[config.mk]
export PLATFORM = asap7
export DESIGN_NAME = debug_overlay_multi
export DESIGN_NICKNAME = d
export VERILOG_FILES = /design/src/rtl/debug_overlay_multi.sv
export SDC_FILE = /design/constraint.sdc
export NUM_CORES = 1
export LEC_CHECK = 0
export BUFFER_PORTS_ARGS = -buffer_cell BUFx2_ASAP7_75t_R
export CORE_ASPECT_RATIO = 0.75
export CORE_MARGIN = 0.5
export CORE_UTILIZATION = 60
export CORNER = WC
export DETAILED_ROUTE_END_ITERATION = 10
export GPL_ROUTABILITY_DRIVEN = 0
export HOLD_SLACK_MARGIN = 6.0
export PLACE_DENSITY = 0.81
export SLEW_MARGIN = 20
export SYNTH_ARGS = -nofsm -noshare
export SYNTH_HDL_FRONTEND = slang
export SYNTH_SLANG_ARGS = --single-unit
[constraint.sdc]
# times in ps, capacitances in fF
create_clock -name clk -period 1060 [get_ports clk]
set_input_delay 212 -clock clk [delete_from_list [all_inputs] [get_ports clk]]
set_output_delay 212 -clock clk [all_outputs]
set_load 1 [all_outputs]
[src/rtl/debug_overlay_multi.sv]
// ---------------------------------------------------------------------------
// debug_overlay_multi
//
// Purpose:
//   Debug overlay for the raybox-zero display path. It draws CHANNELS
//   fixed-point vectors as rows of bit cells in the top-right corner of the
//   view. Values are captured once per frame into snapshot registers, so the
//   picture never tears mid-frame. Bits that changed at a capture are
//   highlighted for HOLD_FRAMES frames. The overlay can be frozen, or toggled
//   on and off. The top level muxes debug_rgb over the scene colour, with the
//   scene colour delayed by one clock to line up.
//
// Ports:
//   clk              in   1               pixel clock
//   reset_n          in   1               asynchronous active-low reset
//   hpos             in   10              current pixel column
//   vpos             in   10              current pixel row
//   channel_data     in   CHANNELS*WIDTH  flat live vectors, channel i at
//                                         [i*WIDTH +: WIDTH]
//   freeze           in   1               level; holds snapshots and counters
//   enable_toggle    in   1               level; each rising edge flips enable
//   in_debug_overlay out  1               registered; pixel inside the
//                                         enabled overlay
//   debug_rgb        out  6               registered colour {R,G,B}, 2b each
// ---------------------------------------------------------------------------
module debug_overlay_multi #(
    parameter int H_VIEW        = 640,
    parameter int DEBUG_SCALE   = 3,
    parameter int WIDTH         = 16,
    parameter int QM            = 6,
    parameter int CHANNELS      = 6,
    parameter int GROUP         = 2,
    parameter int HOLD_FRAMES   = 15,
    parameter bit START_ENABLED = 1'b1
) (
    input  logic                      clk,
    input  logic                      reset_n,
    input  logic [9:0]                hpos,
    input  logic [9:0]                vpos,
    input  logic [CHANNELS*WIDTH-1:0] channel_data,
    input  logic                      freeze,
    input  logic                      enable_toggle,
    output logic                      in_debug_overlay,
    output logic [5:0]                debug_rgb
);

    localparam int S    = DEBUG_SCALE;
    localparam int W    = WIDTH << S;
    localparam int HS   = H_VIEW - W - 1;
    localparam int R    = CHANNELS + (CHANNELS - 1) / GROUP;
    localparam int IDXW = (WIDTH > 1) ? $clog2(WIDTH) : 1;

    // Per-channel frame state
    logic [WIDTH-1:0] r_snap    [CHANNELS];
    logic [WIDTH-1:0] r_chgMask [CHANNELS];
    logic [7:0]       r_holdCnt [CHANNELS];

    // Enable control
    logic r_togPrev;
    logic r_en;

    // Registered outputs
    logic       r_inOverlay;
    logic [5:0] r_rgb;

    // Combinational helpers
    logic [WIDTH-1:0] w_chData [CHANNELS];
    logic [WIDTH-1:0] w_diff   [CHANNELS];
    logic             w_fs;
    logic             w_togRise;
    logic [10:0]      w_h;
    logic             w_inRegion;
    logic             w_gridline;
    logic [9:0]       w_row;
    logic [IDXW-1:0]  w_bitIdx;
    logic             w_chHit;
    logic [WIDTH-1:0] w_selSnap;
    logic [WIDTH-1:0] w_selMask;
    logic [7:0]       w_selHold;
    logic             w_bitVal;
    logic             w_bitChg;
    logic             w_inNext;
    logic [5:0]       w_rgbNext;

    assign w_fs      = (hpos == 10'd0) && (vpos == 10'd0);
    assign w_togRise = enable_toggle && !r_togPrev;

    // h is an 11-bit two's complement value. Bit 10 is the sign, so the
    // unsigned upper-bound compare is only trusted once the sign is clear.
    assign w_h        = {1'b0, hpos} - 11'(HS);
    assign w_inRegion = !w_h[10] && (w_h <= 11'(W)) && (vpos <= 10'(R << S));
    assign w_gridline = (w_h[S-1:0] == '0) || (vpos[S-1:0] == '0);
    assign w_row      = vpos >> S;

    // MSB is leftmost. Column WIDTH (the right border) wraps here, but that
    // column is always a gridline, so the wrapped index is never displayed.
    assign w_bitIdx   = IDXW'((WIDTH - 1) - int'(w_h >> S));

    // Unpack the flat channel bus and form the per-channel change vectors
    // against the current snapshot.
    always_comb begin
        for (int i = 0; i < CHANNELS; i++) begin
            w_chData[i] = channel_data[i*WIDTH +: WIDTH];
            w_diff[i]   = channel_data[i*WIDTH +: WIDTH] ^ r_snap[i];
        end
    end

    // Map the cell row onto a channel. Channel i sits on row i + i/GROUP.
    // The row numbers are elaboration-time constants, so this is only a set
    // of equality compares.
    always_comb begin
        w_chHit   = 1'b0;
        w_selSnap = '0;
        w_selMask = '0;
        w_selHold = '0;
        for (int i = 0; i < CHANNELS; i++) begin
            if (w_row == 10'(i + i / GROUP)) begin
                w_chHit   = 1'b1;
                w_selSnap = r_snap[i];
                w_selMask = r_chgMask[i];
                w_selHold = r_holdCnt[i];
            end
        end
    end

    assign w_bitVal = w_selSnap[w_bitIdx];
    assign w_bitChg = w_selMask[w_bitIdx] && (w_selHold != 8'd0);

    // Colour priority: gridline, then blank row, then highlighted bit, then
    // normal grey cell. Everything is forced to zero while disabled.
    always_comb begin
        w_inNext  = w_inRegion && r_en;
        w_rgbNext = 6'b000000;
        if (w_inNext) begin
            if (w_gridline) begin
                w_rgbNext = (w_h == 11'(QM << S)) ? 6'b101010 : 6'b000000;
            end else if (!w_chHit) begin
                w_rgbNext = 6'b000000;
            end else if (w_bitChg) begin
                w_rgbNext = w_bitVal ? 6'b110000 : 6'b010000;
            end else begin
                w_rgbNext = w_bitVal ? 6'b111111 : 6'b010101;
            end
        end
    end

    // Once-per-frame capture. A fresh change replaces the mask and restarts
    // the hold count. Otherwise the count runs down, and the mask is cleared
    // on the step that takes the count to zero.
    always_ff @(posedge clk or negedge reset_n) begin
        if (!reset_n) begin
            for (int i = 0; i < CHANNELS; i++) begin
                r_snap[i]    <= '0;
                r_chgMask[i] <= '0;
                r_holdCnt[i] <= '0;
            end
        end else if (w_fs && !freeze) begin
            for (int i = 0; i < CHANNELS; i++) begin
                r_snap[i] <= w_chData[i];
                if (w_diff[i] != '0) begin
                    r_chgMask[i] <= w_diff[i];
                    r_holdCnt[i] <= 8'(HOLD_FRAMES);
                end else if (r_holdCnt[i] != 8'd0) begin
                    r_holdCnt[i] <= r_holdCnt[i] - 8'd1;
                    if (r_holdCnt[i] == 8'd1) begin
                        r_chgMask[i] <= '0;
                    end
                end
            end
        end
    end

    // Enable toggles on each rising edge of enable_toggle. This is
    // independent of the frame strobe, so both can act in the same cycle.
    always_ff @(posedge clk or negedge reset_n) begin
        if (!reset_n) begin
            r_togPrev <= 1'b0;
            r_en      <= START_ENABLED;
        end else begin
            r_togPrev <= enable_toggle;
            if (w_togRise) begin
                r_en <= !r_en;
            end
        end
    end

    // Output register. This gives one clock of latency from hpos/vpos.
    always_ff @(posedge clk or negedge reset_n) begin
        if (!reset_n) begin
            r_inOverlay <= 1'b0;
            r_rgb       <= 6'b000000;
        end else begin
            r_inOverlay <= w_inNext;
            r_rgb       <= w_rgbNext;
        end
    end

    assign in_debug_overlay = r_inOverlay;
    assign debug_rgb        = r_rgb;

endmodule
-- After elaboration in Yosys (flattened, before gate mapping)
Index checks and enable logic that the tools add are counted.
W data, S select, Z words.
- logic and storage cells: 170
- input bits: 120
- register bits after elaboration: 249
- add/subtract/negate cells: 8
- magnitude comparators: 3
- bitwise operators: 6
- reductions and logical operators: 54
- eq/ne operators: 12
- mux-type cells: 65
- operator list (kind ; number):
    $mux W16 ; 30
    $mux W8 ; 18
    $reduce_bool A16 Y1 ; 6
    $xor A16 B16 Y16 ; 6
    $reduce_bool A8 Y1 ; 7
    $eq A8 B1 Y1 const B ; 6
    $sub A8 B1 Y8 const B ; 6
    $mux W6 ; 7
    $logic_not A10 Y1 ; 3
    $reduce_bool A2 Y1 ; 12
    $eq A7 B3 Y1 const B ; 3
    $reduce_and A3 Y1 ; 6
    $reduce_and A2 Y1 ; 6
    $eq A11 B6 Y1 const B ; 1
    $le A11 B8 Y1 const B ; 1
    $sub A10 B9 Y11 const B ; 1
    $le A10 B7 Y1 const B ; 1
    $bmux W1 S4 ; 2
    $mux W1 ; 8
    $eq A7 B1 Y1 const B ; 1
    $eq A7 B2 Y1 const B ; 1
    $logic_and A1 B1 Y1 ; 7
    $logic_not A3 Y1 ; 2
    $lt A4 B5 Y1 const B ; 1
    other kinds (3) ; 6

-- Depth between registers and ports, before layout
Gate-level depths: netlist of the first run.
- depth in word-level cells: 14
- depth in mapped cells: 12
- mapped depth without buffers: 8

-- Least setup slack after synthesis of the first run
Ideal clock, no wire load.
- path kind: input -> register
- from: input port vpos[4]
- to: register r_holdCnt[35] in the netlist's numbering
- slack: 345.2 ps
- cell stages on the path: 10
- library setup time: 11.8 ps
- arrival time: 703.0 ps
- path through: BUFx3 OR2x2 OR4x1 OR3x1 BUFx2 AOI21x1 AND3x1 AND2x2 XNOR2x2 OR2x2
- longest elaborated chain between the ends: 4
- RTL lines (item ; line ; text):
    start: declaration ; 39 ; input logic [9:0] vpos,
    $logic_not A10 Y1 ; 85 ; assign w_fs = (hpos == 10'd0) && (vpos == 10'd0);
    $logic_and A1 B1 Y1 ; 85 ;
    $logic_and A1 B1 Y1 ; 157 ; end else if (w_fs && !freeze) begin
    $reduce_and A2 Y1 (no line) ; - ;
    end signal: indexed assignment ; 162 ; r_holdCnt[i] <= 8'(HOLD_FRAMES);
    end signal: indexed assignment ; 164 ; r_holdCnt[i] <= r_holdCnt[i] - 8'd1;
    end: declaration ; 56 ; logic [7:0] r_holdCnt [CHANNELS];
Every way passes these cells.
A chain may end at the register's enable or synchronous reset.

-- Final worst setup path of the first run
- from: input port vpos[3]
- to: register r_chgMask[44] in the netlist's numbering
- longest elaborated chain between the ends: 4
- RTL lines (item ; line ; text):
    $logic_not A10 Y1 ; 85 ;
    $logic_and A1 B1 Y1 ; 85 ;
    $logic_and A1 B1 Y1 ; 157 ;
    $reduce_and A3 Y1 (no line) ; - ;
    end signal: indexed assignment ; 161 ; r_chgMask[i] <= w_diff[i];
    end: declaration ; 55 ; logic [WIDTH-1:0] r_chgMask [CHANNELS];
Every way passes these cells.

==> reports/results.txt, run 1 <==
Status -> completed
Starting Density -> 0.608
Leakage Power -> 2560 nW
Die X -> 22.5 um
Xor-xnor portion of the synthesized cell area -> 0.0950
Hold Startpoint -> r_holdCnt[5]$_DFFE_PN0P_
Min Tclk post-route -> 745 ps
DRC viols -> 0
Number of port buffers -> 126
Critical Path AT -> 847 ps
Die height -> 17.1 um
Synth unique cells -> 37
Wire length per cell -> 2.55 um
Synth Instances -> 1417
Detailed-route wire length -> 4770 um
Vias in the first global route -> 13000
Worst hold slack -> 86.5 ps
First-pass GRT wire length -> 7170 um
Slew Viols, Final -> 0
Area Growth Syn to Fin -> 12.1%
Compound-Gate Fraction of Synth Area -> 0.188
Via count -> 14800
Max Cap Viol -> 0
Largest stage delay, worst path -> 148 ps
Clk root buf -> BUFx8
Req. time, crit path -> 1163 ps
Ys Warns -> 1
Multi-input combinational cell area -> 103 sq um
Kind of critical path -> in -> reg
Worst path cell trace -> BUFx2 -> OR2x2 -> OR4x1 -> NOR3x1 -> BUFx2 -> AO21x2 -> NOR2x1 -> AO21x1
Main combinational cell family by area after synthesis -> simple AND/OR/NAND/NOR gates
Std cell rows -> 59
Crit. End Element -> register
RSZ-0062 raised after global routing -> false
Clock Path Buffers -> 3
Layout Nets -> 1867
Slowest-stage cell, CP -> AO21x2
Reg-to-Reg Start -> r_snap[54]$_DFFE_PN0P_
Final Setup Violations -> 0
Delay-heaviest family, CP -> simple AND/OR/NAND/NOR gates
Post-synthesis adder-cell area fraction -> 0
CP most frequent cell -> BUFx2
Power density cells -> 1660 nW/um^2
Via-to-Cell Ratio -> 7.92
Clk_skew -> 11.1 ps
Overall global routing resource usage -> 0.147
Register area -> 93.6 sq um
Die ar. -> 385 sq um
Register area share after synthesis -> 0.451
Diodes inserted -> 0
Hold Crit Class -> reg -> reg
Hold Vio Cnt, Final -> 0
Avg Inst Size Synth -> 0.147 sq um
#FFs+latches synth -> 247
Filler instances -> 1767
Synth Cell Area -> 208 sq um
Max Fclk -> 1340 MHz
H-tree Lvls -> 1
Slew margin rel. -> 0.239
Iteration-0 DRC count of the detailed router -> 537
Commonest non-fill, non-tap cells in the layout -> DFFASRHQNx1 (247), TIEHIx1 (247), AO21x1 (241)
# resized after CTS -> 0
Largest net degree at the start of global routing -> 76
Layout Cells excl Fill -> 1873
Dpl hpwl -> 3630 um
Final period utilization -> 0.703
Critical path fanouts, max -> 37
Worst-Margin Slew -> 243 ps
CTS Hold Bufs -> 0
Core area -> 342 sq um
Clk pin slew, worst setup/hold paths -> 24 ps
Nature of the critical path startpoint -> input pin
Critical Path Start -> vpos[3]
CTS tree -> built
TritonCTS sink count -> 247
Number of detailed-route iterations in the first pass -> 4
Crit path buffers/inverters -> 2
Postcts setup bufs -> 0
Ratio of cells with drive above 1 in the final layout -> 0.246
I/O Pins -> 127
Setup_tns -> 0 ps
Global route overflow -> 0
Peak VDD IR -> 2000 uV
Clock Latency Late Sink -> 120 ps
DP Cell Count -> 1846
CTS buffer count -> 15
Simple-gate share of the synthesized area -> 0.213
Post-route ant nets -> 0
## where the power goes
part | total, mW | switching (mW) | internal [mW] | leakage (nW)
Clock | 0.161 | 0.0741 | 0.0871 | 123
Combinational | 0.0443 | 0.0250 | 0.0176 | 1710
Sequential | 0.181 | 0.000423 | 0.180 | 731
Total | 0.387 | 0.0995 | 0.285 | 2560
## state kept, by name, summed over array words and instances, names as in the netlist
name,count
r_chgMask,96
r_snap,96
r_togPrev,1
r_holdCnt,48
debug_rgb,4
in_debug_overlay,1
r_en,1
## cell families (layout without fill, tap and decap cells)
logic type / after synthesis / in the layout
AO/OA/AOI/OAI: 376 / 376
other: 1 / 247
buffers and inverters: 188 / 280
flip-flops: 247 / 247
AND/OR/NAND/NOR: 482 / 482
XOR/XNOR: 123 / 123
## routing by layer
layer / track usage / share of wire / wire length (um)
M2: 0.387 / 0.34 / 1610
M3: 0.266 / 0.45 / 2140
M4: 0.0543 / 0.18 / 865
M5: 0.0295 / 0.032 / 154
M6: 0 / 0.00021 / 1
M7: 0 / 0 / 0
## worst paths after layout
path | cells after the start | endpoint | slack (ps)
setup / recovery | 8 | r_chgMask[44]$_DFFE_PN0P_ | 315
hold / removal | 1 | r_holdCnt[5]$_DFFE_PN0P_ | 87
setup reg to reg | 8 | r_chgMask[63]$_DFFE_PN0P_ | 400
hold reg to reg | 1 | r_holdCnt[5]$_DFFE_PN0P_ | 87
max in group asynchronous | 2 | r_en$_DFFE_PN1P_ | 695
min in group asynchronous | 1 | r_holdCnt[32]$_DFFE_PN0P_ | 106
## synth_stat cells, drive strengths merged
master | n | area [sq um]
XNOR2 | 66 | 10.6
AO33 | 2 | 0.292
OR3 | 26 | 2.27
OR5 | 11 | 1.28
OA211 | 19 | 2.22
AND5 | 16 | 1.87
INV | 110 | 4.81
AND2 | 56 | 4.90
NOR3 | 1 | 0.160
AND3 | 34 | 2.97
AO221 | 1 | 0.146
AOI211 | 3 | 0.525
NOR2 | 214 | 18.7
OA221 | 2 | 0.467
AOI21 | 13 | 1.52
AO32 | 3 | 0.350
XOR2 | 57 | 9.14
OA31 | 3 | 0.656
AO31 | 2 | 0.467
NAND2 | 29 | 2.54
TIEHI | 1 | 0.0437
OAI22 | 44 | 6.42
OR2 | 25 | 2.19
NAND3 | 3 | 0.481
AO21 | 245 | 21.4
BUF | 78 | 6.31
OA21 | 18 | 1.84
AOI22 | 1 | 0.146
DFFASRHQN | 247 | 93.6
OAI21 | 13 | 1.52
AND4 | 26 | 2.65
OR4 | 41 | 4.18
OA22 | 7 | 1.02
## through the flow
stage                     setup slack, ps  power, mW  utilization  cell area, sq um
after floorplan                       345      0.213            -               219
final                                 315      0.387        0.682               233
after CTS                             326      0.387        0.681               232
after detailed placement              207      0.229        0.663               227
after global placement                218      0.229        0.663               227
after global routing                  301      0.395        0.682               233
## cell type report
| type | instances | share of cell area |
|---|---|---|
| tie | 247 | 0.0464 |
| multi-input combinational | 981 | 0.442 |
| tap | 118 | 0.0148 |
| inverter | 110 | 0.0207 |
| timing repair buffer | 145 | 0.0489 |
| clock inverter | 2 | 0.000876 |
| clock buffer | 23 | 0.0243 |
| sequential | 247 | 0.402 |
Power figures use the tool's default switching activity.
==> run 2, diff against run 1 <==
--- a/config.mk
+++ b/config.mk
@@ -8,12 +8,12 @@
 export BUFFER_PORTS_ARGS = -buffer_cell BUFx2_ASAP7_75t_R
 export CORE_ASPECT_RATIO = 0.75
 export CORE_MARGIN = 0.5
-export CORE_UTILIZATION = 60
+export CORE_UTILIZATION = 55
 export CORNER = WC
 export DETAILED_ROUTE_END_ITERATION = 10
 export GPL_ROUTABILITY_DRIVEN = 0
 export HOLD_SLACK_MARGIN = 6.0
-export PLACE_DENSITY = 0.81
+export PLACE_DENSITY = 0.78
 export SLEW_MARGIN = 20
 export SYNTH_ARGS = -nofsm -noshare
 export SYNTH_HDL_FRONTEND = slang
==> constraint.sdc (replaced) <==
# times in ps, capacitances in fF
create_clock -name clk -period 670 [get_ports clk]
set_input_delay 134 -clock clk [delete_from_list [all_inputs] [get_ports clk]]
set_output_delay 134 -clock clk [all_outputs]
set_load 1 [all_outputs]
==> reports/results.txt, run 2 (synthesis results as in run 1) <==
Clk root buf -> BUFx8
Dpl hpwl -> 3830 um
Global route overflow -> 0
Crit. End Element -> register
CTS tree -> built
Total power -> 0.610 mW
Area Growth Syn to Fin -> 14.4%
Final period utilization -> 0.894
Max Fclk -> 1670 MHz
R2R depth -> 9
Worst-Margin Slew -> 251 ps
Layout Cells excl Fill -> 1924
First-pass GRT wire length -> 7310 um
Post-route ant nets -> 0
Iteration-0 DRC count of the detailed router -> 489
Slew Viols, Final -> 0
Die X -> 23.4 um
Final Setup Violations -> 0
Critical path fanouts, max -> 24
Top flop regs -> r_chgMask (96), r_snap (96), r_holdCnt (48)
Die ar. -> 418 sq um
# resized after CTS -> 0
Slew margin rel. -> 0.216
Via-to-Cell Ratio -> 7.77
Die height -> 17.8 um
Peak VDD IR -> 1690 uV
Via count -> 14900
Leakage Power -> 2700 nW
Max Cap Viol -> 0
Ratio of cells with drive above 1 in the final layout -> 0.264
Power density cells -> 2570 nW/um^2
Clk_skew -> 11.3 ps
R2R Path End -> r_chgMask[80]$_DFFE_PN0P_
Critical Path AT -> 686 ps
RSZ-0062 raised after global routing -> false
Final Cell Area -> 238 sq um
I/O Pins -> 127
Min Tclk post-route -> 599 ps
Dpl cell area -> 232 sq um
Commonest non-fill, non-tap cells in the layout -> DFFASRHQNx1 (247), TIEHIx1 (247), AO21x1 (241)
Hold Crit Class -> in -> reg
Clock Path Buffers -> 3
Finished Core Util -> 0.635
Clk pin slew, worst setup/hold paths -> 26 ps
Diodes inserted -> 0
Wire length per cell -> 2.56 um
Kind of critical path -> reg -> reg
Overall global routing resource usage -> 0.139
Postcts setup bufs -> 0
WHS Path Cells -> 1
Critical Path Start -> r_snap[88]$_DFFE_PN0P_
CTS Hold Bufs -> 0
Number of detailed-route iterations in the first pass -> 4
Starting Density -> 0.555
H-tree Lvls -> 1
Detailed-route wire length -> 4920 um
Number of port buffers -> 126
Vias in the first global route -> 13200
Status -> completed
Setup_tns -> 0 ps
Reg-to-Reg Start -> r_snap[88]$_DFFE_PN0P_
Worst reg-to-reg setup slack -> 71 ps
Layout Nets -> 1911
Nature of the critical path startpoint -> register
Req. time, crit path -> 757 ps
Largest net degree at the start of global routing -> 84
Core area -> 374 sq um
Filler instances -> 1902
DRC viols -> 0
Hold Vio Cnt, Final -> 0
Clock Latency Late Sink -> 123 ps
CTS buffer count -> 15
Critical Path End -> r_chgMask[80]$_DFFE_PN0P_
TritonCTS sink count -> 247
Std cell rows -> 62
DP Cell Count -> 1898
==> run 2: changes by cell type in the layout (fill, tap and decap cells not counted) <==
cell / delta
BUFx6f: +21
BUFx12f: -2
BUFx3: +1
BUFx10: -1
INVx8: +1
BUFx2: +25
INVx6: -1
CKINVDCx5p33: +1
INVx4: +1
BUFx8: -1
==> run 2: layout make-up <==
type	count	area [sq um]	area share
inverter	110	4.81	0.0202
clock buffer	22	5.35	0.0225
clock inverter	4	0.642	0.00270
multi-input combinational	981	103	0.433
sequential	247	93.6	0.394
tap	124	3.62	0.0152
timing repair buffer	189	15.8	0.0664
tie	247	10.8	0.0455
==> run 2: how the worst min path moves through the flow <==
stage,startpoint,to,slack [ps]
2_1_floorplan,r_holdCnt[5]$_DFFE_PN0P_,r_holdCnt[5]$_DFFE_PN0P_,82
3_3_place_gp,r_holdCnt[42]$_DFFE_PN0P_,r_holdCnt[42]$_DFFE_PN0P_,86
3_5_place_dp,r_holdCnt[42]$_DFFE_PN0P_,r_holdCnt[42]$_DFFE_PN0P_,87
4_1_cts,enable_toggle,r_togPrev$_DFF_PN0_,12
5_1_grt,enable_toggle,r_togPrev$_DFF_PN0_,8
6_report,enable_toggle,r_togPrev$_DFF_PN0_,12
==> run 2: per-layer routing <==
metal | part of all wire | track usage | routed length (um)
M7 | 0 | 0 | 0
M6 | 0 | 0 | 0
M5 | 0.028 | 0.0243 | 138
M4 | 0.16 | 0.0455 | 773
M3 | 0.45 | 0.258 | 2230
M2 | 0.36 | 0.363 | 1770
==> run 2: stage by stage <==
stage               worst slack (ps)  hold slack [ps]
finish                          71.2             11.5
global route                    52.9             7.70
CTS                             72.9             12.5
detailed placement              21.6             87.2
global placement                23.2             86.3
floorplan                       33.2             82.1
==> run 2: critical path, stage by stage, from the launching register on <==
cell and delay [ps]:
DFFASRHQNx1 108, XNOR2x2 70, OR4x1 61, OR5x1 95, NOR2x1 40, INVx1 39
OA21x2 50, BUFx6f 41, NOR2x1 23, AO21x1 27
==> run 2: report_power, final <==
part           switching [mW]  internal (mW)
logic                  0.0398         0.0286
clock network           0.122          0.132
registers            0.000674          0.285
total                   0.162          0.445
==> run 3, diff against run 2 <==
--- a/config.mk
+++ b/config.mk
@@ -6,9 +6,11 @@
 export NUM_CORES = 1
 export LEC_CHECK = 0
 export BUFFER_PORTS_ARGS = -buffer_cell BUFx2_ASAP7_75t_R
+export CELL_PAD_IN_SITES_DETAIL_PLACEMENT = 1
+export CELL_PAD_IN_SITES_GLOBAL_PLACEMENT = 2
 export CORE_ASPECT_RATIO = 0.75
 export CORE_MARGIN = 0.5
-export CORE_UTILIZATION = 55
+export CORE_UTILIZATION = 38
 export CORNER = WC
 export DETAILED_ROUTE_END_ITERATION = 10
 export GPL_ROUTABILITY_DRIVEN = 0
==> reports/results.txt, run 3 (synthesis results as in run 1) <==
Status -> completed
Req. time, crit path -> 760 ps
Ratio of cells with drive above 1 in the final layout -> 0.266
Hold Crit Class -> in -> reg
DRC viols -> 0
# resized after CTS -> 0
Clock Latency Late Sink -> 124 ps
Min Tclk post-route -> 600 ps
First-pass GRT wire length -> 8280 um
Worst-Margin Slew -> 231 ps
Finished Core Util -> 0.445
Clock Path Buffers -> 3
Crit. End Element -> register
Commonest non-fill, non-tap cells in the layout -> DFFASRHQNx1 (247), TIEHIx1 (247), AO21x1 (241)
Critical Path AT -> 690 ps
Vias in the first global route -> 13400
Wl on M2 -> 2550 um
Die X -> 28.0 um
Starting Density -> 0.386
Worst reg-to-reg setup slack -> 70 ps
CTS buffer count -> 16
Number of detailed-route iterations in the first pass -> 4
Nature of the critical path startpoint -> register
Diodes inserted -> 0
Std cell rows -> 74
CTS tree -> built
Clk root buf -> BUFx8
Detailed-route wire length -> 5690 um
Iteration-0 DRC count of the detailed router -> 394
Clk_skew -> 11.9 ps
Setup_tns -> 0 ps
Post-route ant nets -> 0
H-tree Lvls -> 1
Power density cells -> 2630 nW/um^2
Clk pin slew, worst setup/hold paths -> 25 ps
Slew margin rel. -> 0.278
Die height -> 21.2 um
Max Fclk -> 1670 MHz
Top flop regs -> r_chgMask (96), r_snap (96), r_holdCnt (48)
Die ar. -> 595 sq um
Global route overflow -> 0
CTS Hold Bufs -> 0
Slew Viols, Final -> 0
Largest net degree at the start of global routing -> 63
Area Growth Syn to Fin -> 15.4%
RSZ-0062 raised after global routing -> false
Kind of critical path -> reg -> reg
WHS Path Cells -> 1
I/O Pins -> 127
TritonCTS sink count -> 247
Peak VDD IR -> 2800 uV
Core area -> 538 sq um
Final Setup Violations -> 0
M4 wire len -> 506 um
Postcts setup bufs -> 0
R2R depth -> 9
Via-to-Cell Ratio -> 7.62
Final period utilization -> 0.895
Number of port buffers -> 126
Overall global routing resource usage -> 0.112
Hold Vio Cnt, Final -> 0
Dpl hpwl -> 4480 um
Critical path fanouts, max -> 12
Wire length per cell -> 2.86 um
Filler instances -> 3406
M3 WL -> 2530 um
Layout Nets -> 1916
Max Cap Viol -> 0
Via count -> 15200
Leakage Power -> 2700 nW
-- run 3: per-layer routing --
| layer | global-route usage | part of all wire | vias to the layer above |
|---|---|---|---|
| M1 | - | - | 5332 |
| M2 | 0.313 | 0.45 | 8843 |
| M3 | 0.205 | 0.44 | 891 |
| M4 | 0.0234 | 0.089 | 113 |
| M5 | 0.0134 | 0.018 | 0 |
| M6 | 0 | 0 | 0 |
| M7 | 0 | 0 | - |
-- run 3: through the flow --
step	power (mW)	hold WS [ps]	area, sq um	std cells	setup WS, ps
finish	0.630	12.1	240	1991	70.1
global route	0.647	6.48	240	1991	59.7
CTS	0.632	8.90	240	1991	72.6
detailed placement	0.363	86.6	233	1964	9.10
global placement	0.363	87.8	233	1964	9.95
floorplan	0.335	82.1	219	1663	33.2
-- run 3: power by group --
group          internal [mW]  total (mW)  switching, mW
combinational         0.0288      0.0716         0.0409
sequential             0.285       0.286       0.000679
clock                  0.146       0.272          0.126
-- run 3: area by class of cell --
class,count,area (sq um),share of cell area
flip-flops and latches,247,93.6,0.391
multi-input cells,981,103,0.430
repair buffers,193,15.8,0.0659
well taps,186,5.42,0.0226
tie cells,247,10.8,0.0451
clock buffers,23,5.92,0.0247
clock inverters,4,0.365,0.00152
inverters,110,4.81,0.0201
-- run 3: final timing paths --
path	from	endpoint
worst max register to register	r_snap[14]$_DFFE_PN0P_	r_chgMask[12]$_DFFE_PN0P_
worst min-delay path	enable_toggle	r_togPrev$_DFF_PN0_
worst max-delay path	r_snap[14]$_DFFE_PN0P_	r_chgMask[12]$_DFFE_PN0P_
max in group asynchronous	reset_n	r_snap[69]$_DFFE_PN0P_
min in group asynchronous	reset_n	r_holdCnt[28]$_DFFE_PN0P_
worst min register to register	r_holdCnt[5]$_DFFE_PN0P_	r_holdCnt[5]$_DFFE_PN0P_
-- run 3: critical path, cell delays in order, from the launching register on --
cell and delay, ps:
DFFASRHQNx1 110, XNOR2x2 72, OR4x1 59, OR5x1 76, OR3x1 58, AND2x2 39
AO21x2 45, BUFx2 56, NOR2x1 22, AO21x1 27
